===== src/rtl/immediate_former_sequencer.sv =====
// Sequences LUI/AUIPC through the shared immediate former: accept, execute one cycle,
// then hand the result to the register file with an optional acknowledge timeout.

package immediate_former_sequencer_pkg;

    typedef enum logic {
        LUI   = 1'b0,
        AUIPC = 1'b1
    } ImmediateFormerMode_t;

    typedef enum logic [1:0] {
        IDLE      = 2'd0,
        EXECUTE   = 2'd1,
        WRITEBACK = 2'd2
    } seq_state_t;

    localparam logic [6:0] OPCODE_LUI   = 7'b0110111;
    localparam logic [6:0] OPCODE_AUIPC = 7'b0010111;

endpackage

module immediate_former_sequencer
    import immediate_former_sequencer_pkg::*;
#(
    parameter int ACK_TIMEOUT        = 15,
    parameter int RETIRE_COUNT_WIDTH = 32
) (
    input  logic                          clock,
    input  logic                          reset,
    input  logic                          instr_valid,
    output logic                          instr_ready,
    input  logic [31:0]                   instruction,
    input  logic [31:0]                   pc_in,
    output ImmediateFormerMode_t          immediate_former_mode,
    output logic [31:0]                   immediate_u,
    output logic [31:0]                   pc_of_instruction,
    input  logic [31:0]                   immediate_former_output,
    output logic                          rd_write_enable,
    output logic [4:0]                    rd_address,
    output logic [31:0]                   rd_data,
    input  logic                          rd_write_ack,
    output logic                          illegal_instruction,
    output logic                          writeback_timeout,
    output logic                          busy,
    output logic [RETIRE_COUNT_WIDTH-1:0] retired_count
);

    localparam int CNT_W = (ACK_TIMEOUT > 1) ? $clog2(ACK_TIMEOUT) : 1;
    localparam logic [CNT_W-1:0] CNT_LAST = CNT_W'(ACK_TIMEOUT - 1);

    seq_state_t                    state_q,    state_d;
    ImmediateFormerMode_t          mode_q,     mode_d;
    logic [31:0]                   imm_u_q,    imm_u_d;
    logic [31:0]                   pc_q,       pc_d;
    logic                          rd_we_q,    rd_we_d;
    logic [4:0]                    rd_addr_q,  rd_addr_d;
    logic [31:0]                   rd_data_q,  rd_data_d;
    logic                          illegal_q,  illegal_d;
    logic                          timeout_q,  timeout_d;
    logic [RETIRE_COUNT_WIDTH-1:0] retired_q,  retired_d;
    logic [CNT_W-1:0]              wb_cnt_q,   wb_cnt_d;

    logic       handshake;
    logic [6:0] opcode;

    assign instr_ready = (state_q == IDLE) && reset;
    assign handshake   = instr_valid && instr_ready;
    assign opcode      = instruction[6:0];

    always_comb begin
        // NOTE: every _d takes its hold value first so no path through the case infers a latch.
        state_d   = state_q;
        mode_d    = mode_q;
        imm_u_d   = imm_u_q;
        pc_d      = pc_q;
        rd_we_d   = rd_we_q;
        rd_addr_d = rd_addr_q;
        rd_data_d = rd_data_q;
        illegal_d = 1'b0;
        timeout_d = timeout_q;
        retired_d = retired_q;
        wb_cnt_d  = wb_cnt_q;

        case (state_q)
            IDLE: begin
                if (handshake) begin
                    if (opcode == OPCODE_LUI || opcode == OPCODE_AUIPC) begin
                        mode_d    = (opcode == OPCODE_LUI) ? LUI : AUIPC;
                        imm_u_d   = {instruction[31:12], 12'b0};
                        pc_d      = pc_in;
                        rd_addr_d = instruction[11:7];
                        state_d   = EXECUTE;
                    end else begin
                        illegal_d = 1'b1;
                    end
                end
            end

            EXECUTE: begin
                rd_data_d = immediate_former_output;
                wb_cnt_d  = '0;
                if (rd_addr_q == 5'd0) begin
                    retired_d = retired_q + RETIRE_COUNT_WIDTH'(1);
                    state_d   = IDLE;
                end else begin
                    rd_we_d = 1'b1;
                    state_d = WRITEBACK;
                end
            end

            WRITEBACK: begin
                // An ack on the last permitted cycle still wins over the timeout.
                if (rd_write_ack) begin
                    rd_we_d   = 1'b0;
                    retired_d = retired_q + RETIRE_COUNT_WIDTH'(1);
                    state_d   = IDLE;
                end else if (ACK_TIMEOUT != 0 && wb_cnt_q == CNT_LAST) begin
                    rd_we_d   = 1'b0;
                    timeout_d = 1'b1;
                    state_d   = IDLE;
                end else begin
                    wb_cnt_d = wb_cnt_q + CNT_W'(1);
                end
            end

            default: begin
                rd_we_d = 1'b0;
                state_d = IDLE;
            end
        endcase
    end

    // NOTE: sequential state uses non-blocking assignments so every flop samples pre-edge values.
    always_ff @(posedge clock or negedge reset) begin
        if (!reset) begin
            state_q   <= IDLE;
            mode_q    <= LUI;
            imm_u_q   <= '0;
            pc_q      <= '0;
            rd_we_q   <= 1'b0;
            rd_addr_q <= '0;
            rd_data_q <= '0;
            illegal_q <= 1'b0;
            timeout_q <= 1'b0;
            retired_q <= '0;
            wb_cnt_q  <= '0;
        end else begin
            state_q   <= state_d;
            mode_q    <= mode_d;
            imm_u_q   <= imm_u_d;
            pc_q      <= pc_d;
            rd_we_q   <= rd_we_d;
            rd_addr_q <= rd_addr_d;
            rd_data_q <= rd_data_d;
            illegal_q <= illegal_d;
            timeout_q <= timeout_d;
            retired_q <= retired_d;
            wb_cnt_q  <= wb_cnt_d;
        end
    end

    assign immediate_former_mode = mode_q;
    assign immediate_u           = imm_u_q;
    assign pc_of_instruction     = pc_q;
    assign rd_write_enable       = rd_we_q;
    assign rd_address            = rd_addr_q;
    assign rd_data               = rd_data_q;
    assign illegal_instruction   = illegal_q;
    assign writeback_timeout     = timeout_q;
    assign busy                  = (state_q != IDLE);
    assign retired_count         = retired_q;

endmodule


===== config.mk =====
export PLATFORM = asap7
export DESIGN_NAME = immediate_former_sequencer
export DESIGN_NICKNAME = d
export VERILOG_FILES = /design/src/rtl/immediate_former_sequencer.sv
export SDC_FILE = /design/constraint.sdc
export NUM_CORES = 1
export LEC_CHECK = 0
export ABC_AREA = 1
export ABC_CLOCK_PERIOD_IN_PS = 830
export BUFFER_PORTS_ARGS = -buffer_cell BUFx2_ASAP7_75t_R
export CAP_MARGIN = 25
export CELL_PAD_IN_SITES_DETAIL_PLACEMENT = 1
export CELL_PAD_IN_SITES_GLOBAL_PLACEMENT = 2
export CORE_MARGIN = 1
export CORE_UTILIZATION = 37
export CORNER = TC
export CTS_CLUSTER_DIAMETER = 30
export DETAILED_ROUTE_END_ITERATION = 7
export GPL_TIMING_DRIVEN = 0
export PLACE_DENSITY = 0.95
export SKIP_LAST_GASP = 1
export SLEW_MARGIN = 40
export SYNTH_ARGS = -nofsm -noshare
export SYNTH_HDL_FRONTEND = slang
export SYNTH_SLANG_ARGS = --single-unit
export TNS_END_PERCENT = 50

===== constraint.sdc =====
# times in ps, capacitances in fF
create_clock -name clock -period 830 [get_ports clock]
set_input_delay 207.5 -clock clock [delete_from_list [all_inputs] [get_ports clock]]
set_output_delay 207.5 -clock clock [all_outputs]
set_load 2 [all_outputs]

==> results of run 1 <==
through the flow:
stage / util / cell area, sq um / power [mW] / std cells
CTS: 0.500 / 133 / 0.455 / 1204
finish: 0.500 / 133 / 0.451 / 1204
global route: 0.500 / 133 / 0.465 / 1204
floorplan: - / 107 / 0.226 / 824
detailed placement: 0.481 / 128 / 0.264 / 1173
global placement: 0.476 / 127 / 0.262 / 1170
flip-flops by register name (all words and copies together), names as in the netlist:
register / cells
rd_address: 5
immediate_former_mode: 1
rd_data: 32
retired_count: 32
illegal_instruction: 1
immediate_u: 20
wb_cnt_q: 4
writeback_timeout: 1
pc_of_instruction: 32
state_q: 2
rd_write_enable: 1
logic make-up after synthesis:
kind of cell / count (synthesis)
other: 2
XOR/XNOR: 24
flip-flops: 131
buffers and inverters: 182
AO/OA/AOI/OAI: 108
AND/OR/NAND/NOR: 236
power by group through the flow:
stage	combinational, mW	clock (mW)	sequential [mW]
floorplan	0.0413	0	0.185
global placement	0.0748	0	0.187
detailed placement	0.0776	0	0.186
CTS	0.0778	0.194	0.183
global route	0.0816	0.200	0.184
finish	0.0768	0.191	0.183
critical path, delay by kind of cell:
family | cells | cell delay [ps]
and+or+nand+nor | 1 | 32
buffers and inverters | 4 | 113
worst paths after layout:
| check | endpoint |
|---|---|
| setup / recovery | instr_ready |
| hold / removal | writeback_timeout |
| setup reg to reg | retired_count[29] |
| hold reg to reg | writeback_timeout |
| max in group asynchronous | retired_count[14] |
| min in group asynchronous | pc_of_instruction[5] |
routing by layer:
layer  wire length [um]  vias to the layer above  global-route usage
M1                    -                     2708                   -
M7                    0                        -                   0
M2                  819                     3799               0.171
M4                  323                      115              0.0556
M3                 1020                      376               0.150
M5                  109                        0              0.0275
M6                    0                        0                   0
area by class of cell:
class	instances	share of cell area
buffer	41	0.0251
timing repair buffer	229	0.133
clock inverter	9	0.00634
tie	143	0.0469
sequential	131	0.372
inverter	141	0.0465
multi-input combinational	368	0.312
tap	120	0.0262
clock buffer	22	0.0317
layout by cell type, fill, tap and decap left out, drive strengths merged:
cell type	count
AND2	9
AND3	9
AND5	1
AO21	36
AOI21	6
AOI22	3
BUF	292
DFFASRHQN	131
INV	150
NAND2	55
NAND3	63
NOR2	89
NOR3	4
OA21	2
OA22	1
OAI21	60
OR3	5
OR4	1
TIEHI	131
TIELO	12
XOR2	24
==> results.tsv, run 1 <==
metric	value	unit
clock root cell	BUFx4	
reg2reg setup slack	528	ps
flops & latches, synth	131	
Clk network pwr share	0.424	
syn_area_per_cell	0.148	sq um
hold violation count in the final report	0	
CTS Buf Count	17	
top cells by instance count after synthesis	INVx1, DFFASRHQNx1, NOR2x1	
Lkg Pwr	106	nW
Synth async-reset ratio	1.00	
die height	18.5	um
Die X	18.5	um
DRT iter0 DRCs	79	
Placer Congestion	0.541	
worst setup margin	257	ps
Vias/cell	5.81	
Seq/Total Area, Yosys	0.492	
fillers	1888	
cell with the most instances after synthesis	INVx1	
maximum fanout along the worst path	39	
Comb pwr share	0.170	
Worst Path Arrival	366	ps
main flop type after synthesis	DFFASRHQNx1	
IO Count	239	
critical path's slowest cell	BUFx24	
final hold slack	55.5	ps
final number of setup-violating endpoints	0	
DIE AREA	343	sq um
setup TNS	0	ps
total number of vias	6998	
first-pass GRT wire length	3590	um
PD cells	3380	mW/mm^2
Pint	0.314	mW
All-Layer GR Usage	0.0811	
skew final	6.54	ps
Tcrit/Tclk final	0.691	
Post-CTS Setup Inserts	0	
XOR/XNOR share of the synthesized area	0.0382	
Hold Path Stages	1	
sequential cell area	49.7	sq um
starting density of the core	0.378	
Detailed Route WL	2270	um
Worst VDD drop	0.00119	V
Crit. Startpoint	reset	
ranking of synthesized cells by area	DFFASRHQNx1, NAND3x1, NOR2x1	
Distinct cells, synth	29	
Max Cap Viol	0	
Place WS	253	ps
wire per inst	1.88	um
grt ovf	0	
cells after synthesis	683	
critical path required time	623	ps
status	finished, final reports clean	
Synth Warn #	1	
DRC viols	0	
power share of the sequential group	0.405	
Switching Fraction	0.302	
crit path capture type	output pin	
CTS tree	built	
HP Start	writeback_timeout	
PortBufs	226	
Mapped Area	101	sq um
Adder-Cell Fraction of Synth Area	0	
pin count of the biggest net entering global routing	45	
RSZ-0062 raised after global routing	false	
cell chain of the critical path	BUFx6f > BUFx24 > BUFx16f > AND3x4 > BUFx2	
CP peak stage delay	38	ps
Simple-Gate Fraction of Synth Area	0.259	
Compound-Gate Fraction of Synth Area	0.115	
critical path class	in -> out	
CTS H-Tree Depth	4	
main combinational cell family by area after synthesis	simple AND/OR/NAND/NOR gates	
worst r2r path cells	6	
Core Rows	60	
leading area contributor after synthesis	DFFASRHQNx1	
area delta synth->final	32.2	%
CP Launch Type	input pin	
vias in the first global route	7020	
Pins Over Slew Limit	0	
min cycle time layout	573	ps
sw power	0.136	mW
number of routed nets with antenna violations	0	
drt first pass iters	3	
clk buf depth	2	
Post-CTS Resized	0	
FF-to-FF Start	state_q[1]	
Core Footprint	267	sq um
clock slew seen by the registers of the worst setup and hold paths	15	ps
share of layout cells above drive strength 1	0.319	
slew margin rel.	0.696	
worst skew pair latency	84	ps
fmax	1740	MHz
# hold bufs at CTS	0	
Hold Path Class	reg -> reg	
area of the multi-input gates	41.6	sq um
Total Nets Final	1172	
ant diodes	0	
Yosys top cell area share	0.492	
clock sinks	131	
post-DP HPWL	1830	um
worst slew pin tran	97.3	ps
Power figures use the tool's default switching activity.
==> run 2: changes to the inputs <==
ABC_AREA = 0   (was 1)
ABC_CLOCK_PERIOD_IN_PS = 585   (was 830)
CORE_UTILIZATION = 33   (was 37)
PLACE_DENSITY = 0.9   (was 0.95)
clock period = 585 ps   (was 830 ps; I/O delays follow)
==> results.tsv, run 2 <==
metric	value	unit	change
Comb pwr share	0.174		was 0.170
Placer Congestion	0.546		was 0.541
skew final	5.96	ps	was 6.54 ps
pin count of the biggest net entering global routing	50		was 45
crit path capture type	output pin		unchanged
final number of setup-violating endpoints	0		unchanged
slew margin rel.	0.642		was 0.696
Synth Warn #	1		unchanged
top cells by instance count after synthesis	DFFASRHQNx1, INVx1, AO21x1		was INVx1, DFFASRHQNx1, NOR2x1
CP peak stage delay	80	ps	was 38 ps
RR Endpoint	retired_count[27]		was retired_count[29]
Worst Path Arrival	292	ps	was 366 ps
critical path required time	439	ps	was 623 ps
main flop type after synthesis	DFFASRHQNx1		unchanged
Crit path max-delay family	buffers and inverters		unchanged
Worst path depth	4		was 5
die height	18.3	um	was 18.5 um
total number of vias	6531		was 6998
worst r2r path cells	5		was 6
Max Cap Viol	0		unchanged
placed inst area	115	sq um	was 128 sq um
Hold Path Class	reg -> reg		unchanged
PortBufs	226		unchanged
post-DP HPWL	1660	um	was 1830 um
sw power	0.195	mW	was 0.136 mW
DRT iter0 DRCs	96		was 79
most common cell after layout, fill and taps aside	BUFx2		unchanged
Most common cell on crit path	BUFx2		
starting density of the core	0.333		was 0.378
cell chain of the critical path	BUFx2 > BUFx2 > NAND2x1 > BUFx2		was BUFx6f > BUFx24 > BUFx16f > AND3x4 > BUFx2
most frequent cells in the layout	BUFx2, DFFASRHQNx1, TIEHIx1		was BUFx2, INVx1, DFFASRHQNx1, TIEHIx1, NOR2x1
hold violation count in the final report	0		unchanged
Synth async-reset ratio	1.00		unchanged
IO Count	239		unchanged
share of layout cells above drive strength 1	0.338		was 0.319
Distinct cells, synth	26		was 29
cells after synthesis	603		was 683
grt ovf	0		unchanged
critical path class	reg -> out		was in -> out
Worst Hold Endpoint	writeback_timeout		unchanged
syn_area_per_cell	0.146	sq um	was 0.148 sq um
critical path's slowest cell	DFFASRHQNx1		was BUFx24
leading area contributor after synthesis	DFFASRHQNx1		unchanged
Cell Count, Final, Fillers Out	1124		was 1204
setup TNS	0	ps	unchanged
Post-CTS Resized	0		unchanged
Pint	0.447	mW	was 0.314 mW
CP Launch Type	register		was input pin
worst setup margin	147	ps	was 257 ps
Switching Fraction	0.304		was 0.302
worst skew pair latency	84	ps	about the same
Worst Path Buf+Inv	3		was 4
clock sinks	131		unchanged
CTS H-Tree Depth	4		unchanged
fmax	2280	MHz	
Yosys top cell area share	0.564		was 0.492
CTS tree	built		unchanged
Place WS	176	ps	was 253 ps
Tcrit/Tclk final	0.749		
ant diodes	0		unchanged
clk buf depth	2		unchanged
Worst VDD drop	0.00182	V	was 0.00119 V
ranking of synthesized cells by area	DFFASRHQNx1, AO21x1, NOR2x1		was DFFASRHQNx1, NAND3x1, NOR2x1
Core Footprint	264	sq um	was 267 sq um
CTS Buf Count	17		unchanged
power share of the sequential group	0.399		was 0.405
reg2reg setup slack	266	ps	was 528 ps
FF-to-FF Start	retired_count[6]		was state_q[1]
clock root cell	BUFx4		unchanged
Vias/cell	5.81		about the same
# hold bufs at CTS	0		unchanged
status	finished, final reports clean		unchanged
first-pass GRT wire length	3340	um	was 3590 um
vias in the first global route	6446		was 7020
DIE AREA	336	sq um	was 343 sq um
RSZ-0062 raised after global routing	false		unchanged
clock slew seen by the registers of the worst setup and hold paths	15	ps	about the same
Placed Instances	1092		was 1173
flops & latches, synth	131		unchanged
Core Rows	60		unchanged
maximum fanout along the worst path	10		was 39
Hold Path Stages	1		unchanged
Total Nets Final	1091		was 1172
Mapped Area	88.0	sq um	was 101 sq um
Crit. Startpoint	state_q[1]		was reset
All-Layer GR Usage	0.0769		was 0.0811
Seq/Total Area, Yosys	0.564		was 0.492
Die X	18.3	um	was 18.5 um
PD cells	5350	mW/mm^2	was 3380 mW/mm^2
Clk network pwr share	0.427		was 0.424
cell with the most instances after synthesis	DFFASRHQNx1		was INVx1
Detailed Route WL	2130	um	was 2270 um
wire per inst	1.90	um	was 1.88 um
HP Start	writeback_timeout		unchanged
min cycle time layout	438	ps	
worst slew pin tran	115	ps	was 97.3 ps
Lkg Pwr	95.9	nW	was 106 nW
drt first pass iters	4		was 3
fin area	120	sq um	was 133 sq um
DRC viols	0		unchanged
Pins Over Slew Limit	0		unchanged
area delta synth->final	36.6	%	was 32.2%
Post-CTS Setup Inserts	0		unchanged
number of routed nets with antenna violations	0		unchanged
==> run 2: kinds of logic (layout without fill, tap and decap cells) <==
group	after synthesis	after routing	synth area share
DFF	131	131	0.564
xor gates and xnor gates	31	31	0.0573
other	2	143	0.000994
AOI/OAI and AO/OA	107	107	0.110
and+or+nand+nor	163	163	0.170
buffers and inverters	169	429	0.0980
==> run 2: final cells by class <==
cell class,instances,area [sq um]
clock buffer,20,3.95
buffer,39,2.92
sequential,131,49.7
tap,120,3.50
fill,1818,144
inverter,130,5.72
tie,143,6.25
multi-input combinational,301,29.7
timing repair buffer,228,17.4
clock inverter,12,1.18
==> run 2: worst reg2reg max path, stage by stage, from the launching register on <==
cell and delay (ps):
DFFASRHQNx1 76, OR3x1 48, OR3x1 44, OR3x1 48
OR5x1 53, XNOR2x2 31
==> run 2: how the worst max path moves through the flow <==
| stage | endpoint | slack (ps) |
|---|---|---|
| after floorplan | immediate_u[14] | 229 |
| after CTS | busy | 143 |
| after global placement | immediate_u[15] | -80 |
| after global routing | busy | 132 |
| after detailed placement | pc_of_instruction[18] | 176 |
| final | busy | 147 |
==> run 2: power groups by stage <==
| stage | combinational, mW | sequential [mW] | clock (mW) |
|---|---|---|---|
| final | 0.112 | 0.257 | 0.275 |
| after CTS | 0.113 | 0.257 | 0.279 |
| after detailed placement | 0.113 | 0.262 | 0 |
| after floorplan | 0.0638 | 0.259 | 0 |
| after global routing | 0.118 | 0.258 | 0.287 |
| after global placement | 0.109 | 0.262 | 0 |
==> run 2: per-stage QoR <==
step	hold WS, ps	util	power, mW
2_1_floorplan	53.7	-	0.323
3_3_place_gp	55.3	0.432	0.372
3_5_place_dp	56.3	0.436	0.374
4_1_cts	55.8	0.455	0.648
5_1_grt	56.9	0.455	0.663
6_report	55.0	0.455	0.643
==> run 2: layer usage <==
layer  global-route usage  routed length [um]  vias up  share of wire
M1                      -                   -     2504              -
M5                 0.0292                 103        0          0.048
M6                      0                   0        0              0
M4                 0.0513                 294      120           0.14
M2                  0.162                 788     3509           0.37
M7                      0                   0        -              0
M3                  0.140                 945      398           0.44
==> run 3: changes to the inputs <==
ABC_CLOCK_PERIOD_IN_PS = 357   (was 585)
CORE_UTILIZATION = 29   (was 33)
PLACE_DENSITY = 0.85   (was 0.9)
clock period = 357 ps   (was 585 ps; I/O delays follow)
==> results.tsv, run 3 (synthesis results as in run 2) <==
metric	value	unit	change
first-pass GRT wire length	3460	um	was 3340 um
grt ovf	0		unchanged
Worst Path Arrival	243	ps	was 292 ps
clock root cell	BUFx4		unchanged
die height	19.4	um	was 18.3 um
Total Nets Final	1091		unchanged
clock sinks	131		unchanged
maximum fanout along the worst path	19		was 10
CTS Buf Count	17		unchanged
post-DP HPWL	1690	um	was 1660 um
total number of vias	6574		was 6531
Detailed Route WL	2200	um	was 2130 um
CTS tree	built		unchanged
RSZ-0062 raised after global routing	false		unchanged
ant diodes	0		unchanged
IO Count	239		unchanged
Tcrit/Tclk final	0.931		
fmax	3010	MHz	
CP Launch Type	register		unchanged
Placer Congestion	0.546		about the same
share of layout cells above drive strength 1	0.338		unchanged
DRC viols	0		unchanged
Die X	19.4	um	was 18.3 um
Vias/cell	5.81		about the same
Worst VDD drop	0.00229	V	was 0.00182 V
starting density of the core	0.293		was 0.333
min cycle time layout	333	ps	
worst slew pin tran	89.5	ps	was 115 ps
slew margin rel.	0.720		was 0.642
wire per inst	1.94	um	was 1.90 um
M3 wire len	920	um	was 945 um
DIE AREA	377	sq um	was 336 sq um
Core Rows	64		was 60
Core Footprint	300	sq um	was 264 sq um
PortBufs	226		unchanged
M4 Wirelength	292	um	was 294 um
overall power	1.08	mW	was 0.643 mW
crit path capture type	output pin		unchanged
most frequent cells in the layout	BUFx2, DFFASRHQNx1, TIEHIx1		unchanged
CTS H-Tree Depth	4		unchanged
PD cells	8920	mW/mm^2	was 5350 mW/mm^2
DRT iter0 DRCs	89		was 96
fin area	121	sq um	was 120 sq um
critical path class	reg -> out		unchanged
Pins Over Slew Limit	0		unchanged
clk buf depth	2		unchanged
pin count of the biggest net entering global routing	48		was 50
final number of setup-violating endpoints	0		unchanged
fillers	1924		was 1818
placed inst area	115	sq um	about the same
drt first pass iters	3		was 4
worst skew pair latency	83	ps	was 84 ps
Max Cap Viol	0		unchanged
Hold Path Class	in -> async		was reg -> reg
status	finished, final reports clean		unchanged
Post-CTS Resized	0		unchanged
All-Layer GR Usage	0.0717		was 0.0769
clock slew seen by the registers of the worst setup and hold paths	15	ps	about the same
hold violation count in the final report	0		unchanged
area delta synth->final	37.3	%	was 36.6%
critical path required time	268	ps	was 439 ps
Lkg Pwr	96.5	nW	was 95.9 nW
skew final	5.31	ps	was 5.96 ps
most common cell after layout, fill and taps aside	BUFx2		unchanged
wire length on M2	844	um	was 788 um
vias in the first global route	6558		was 6446
number of routed nets with antenna violations	0		unchanged
==> run 3: layer usage <==
layer  track usage  part of all wire
M2           0.155              0.38
M3           0.122              0.42
M4          0.0495              0.13
M5          0.0321             0.065
M6               0                 0
M7               0                 0
==> run 3: metrics by stage <==
stage / setup WS, ps / util / setup TNS, ps / hold WS, ps / cells
global route: 7.80 / 0.402 / 0 / 1.45 / 1132
detailed placement: -2.67 / 0.384 / -12.2 / 56.3 / 1100
CTS: 0.229 / 0.402 / 0 / 7.00 / 1133
global placement: -255 / 0.381 / -14362 / 55.5 / 1098
finish: 24.5 / 0.402 / 0 / 4.97 / 1132
floorplan: 54.5 / - / 0 / 53.7 / 744
==> run 3: final timing paths <==
| path | startpoint | endpoint | slack (ps) | depth (start not counted) |
|---|---|---|---|---|
| max in group asynchronous | reset | retired_count[10] | 243 | 2 |
| min in group clock | instr_valid | illegal_instruction | 22 | 2 |
| worst max register to register | retired_count[2] | retired_count[17] | 31 | 7 |
| worst min register to register | writeback_timeout | writeback_timeout | 55 | 1 |
| worst max-delay path | state_q[1] | busy | 24 | 3 |
| worst min-delay path | reset | immediate_u[24] | 5 | 1 |
==> run 3: what timing repair did <==
item / CTS / global route
setup buffers: 1 / 0
setup endpoints to repair: 1 / 1
pin swaps: 0 / 0
hold buffers: 0 / 0
==> run 3: cell type report <==
cell class	count	area, sq um	area share
inverters	130	5.72	0.0473
plain buffers	38	2.84	0.0235
multi-input cells	301	29.7	0.246
flip-flops and latches	131	49.7	0.411
tie cells	143	6.25	0.0518
well taps	128	3.73	0.0309
clock inverters	5	0.379	0.00314
repair buffers	229	17.5	0.145
clock buffers	27	5.09	0.0421
==> run 3: report_power, final <==
| group | leakage [nW] | switching [mW] | total [mW] | internal, mW |
|---|---|---|---|---|
| clock network | 7.90 | 0.180 | 0.474 | 0.295 |
| logic | 64.8 | 0.0915 | 0.183 | 0.0917 |
| registers | 23.8 | 0.0261 | 0.421 | 0.395 |
==> run 3: critical path: stages, from the launching register on <==
cell         delay (ps)
DFFASRHQNx1          60
BUFx2                48
NAND2x1              24
BUFx2                25
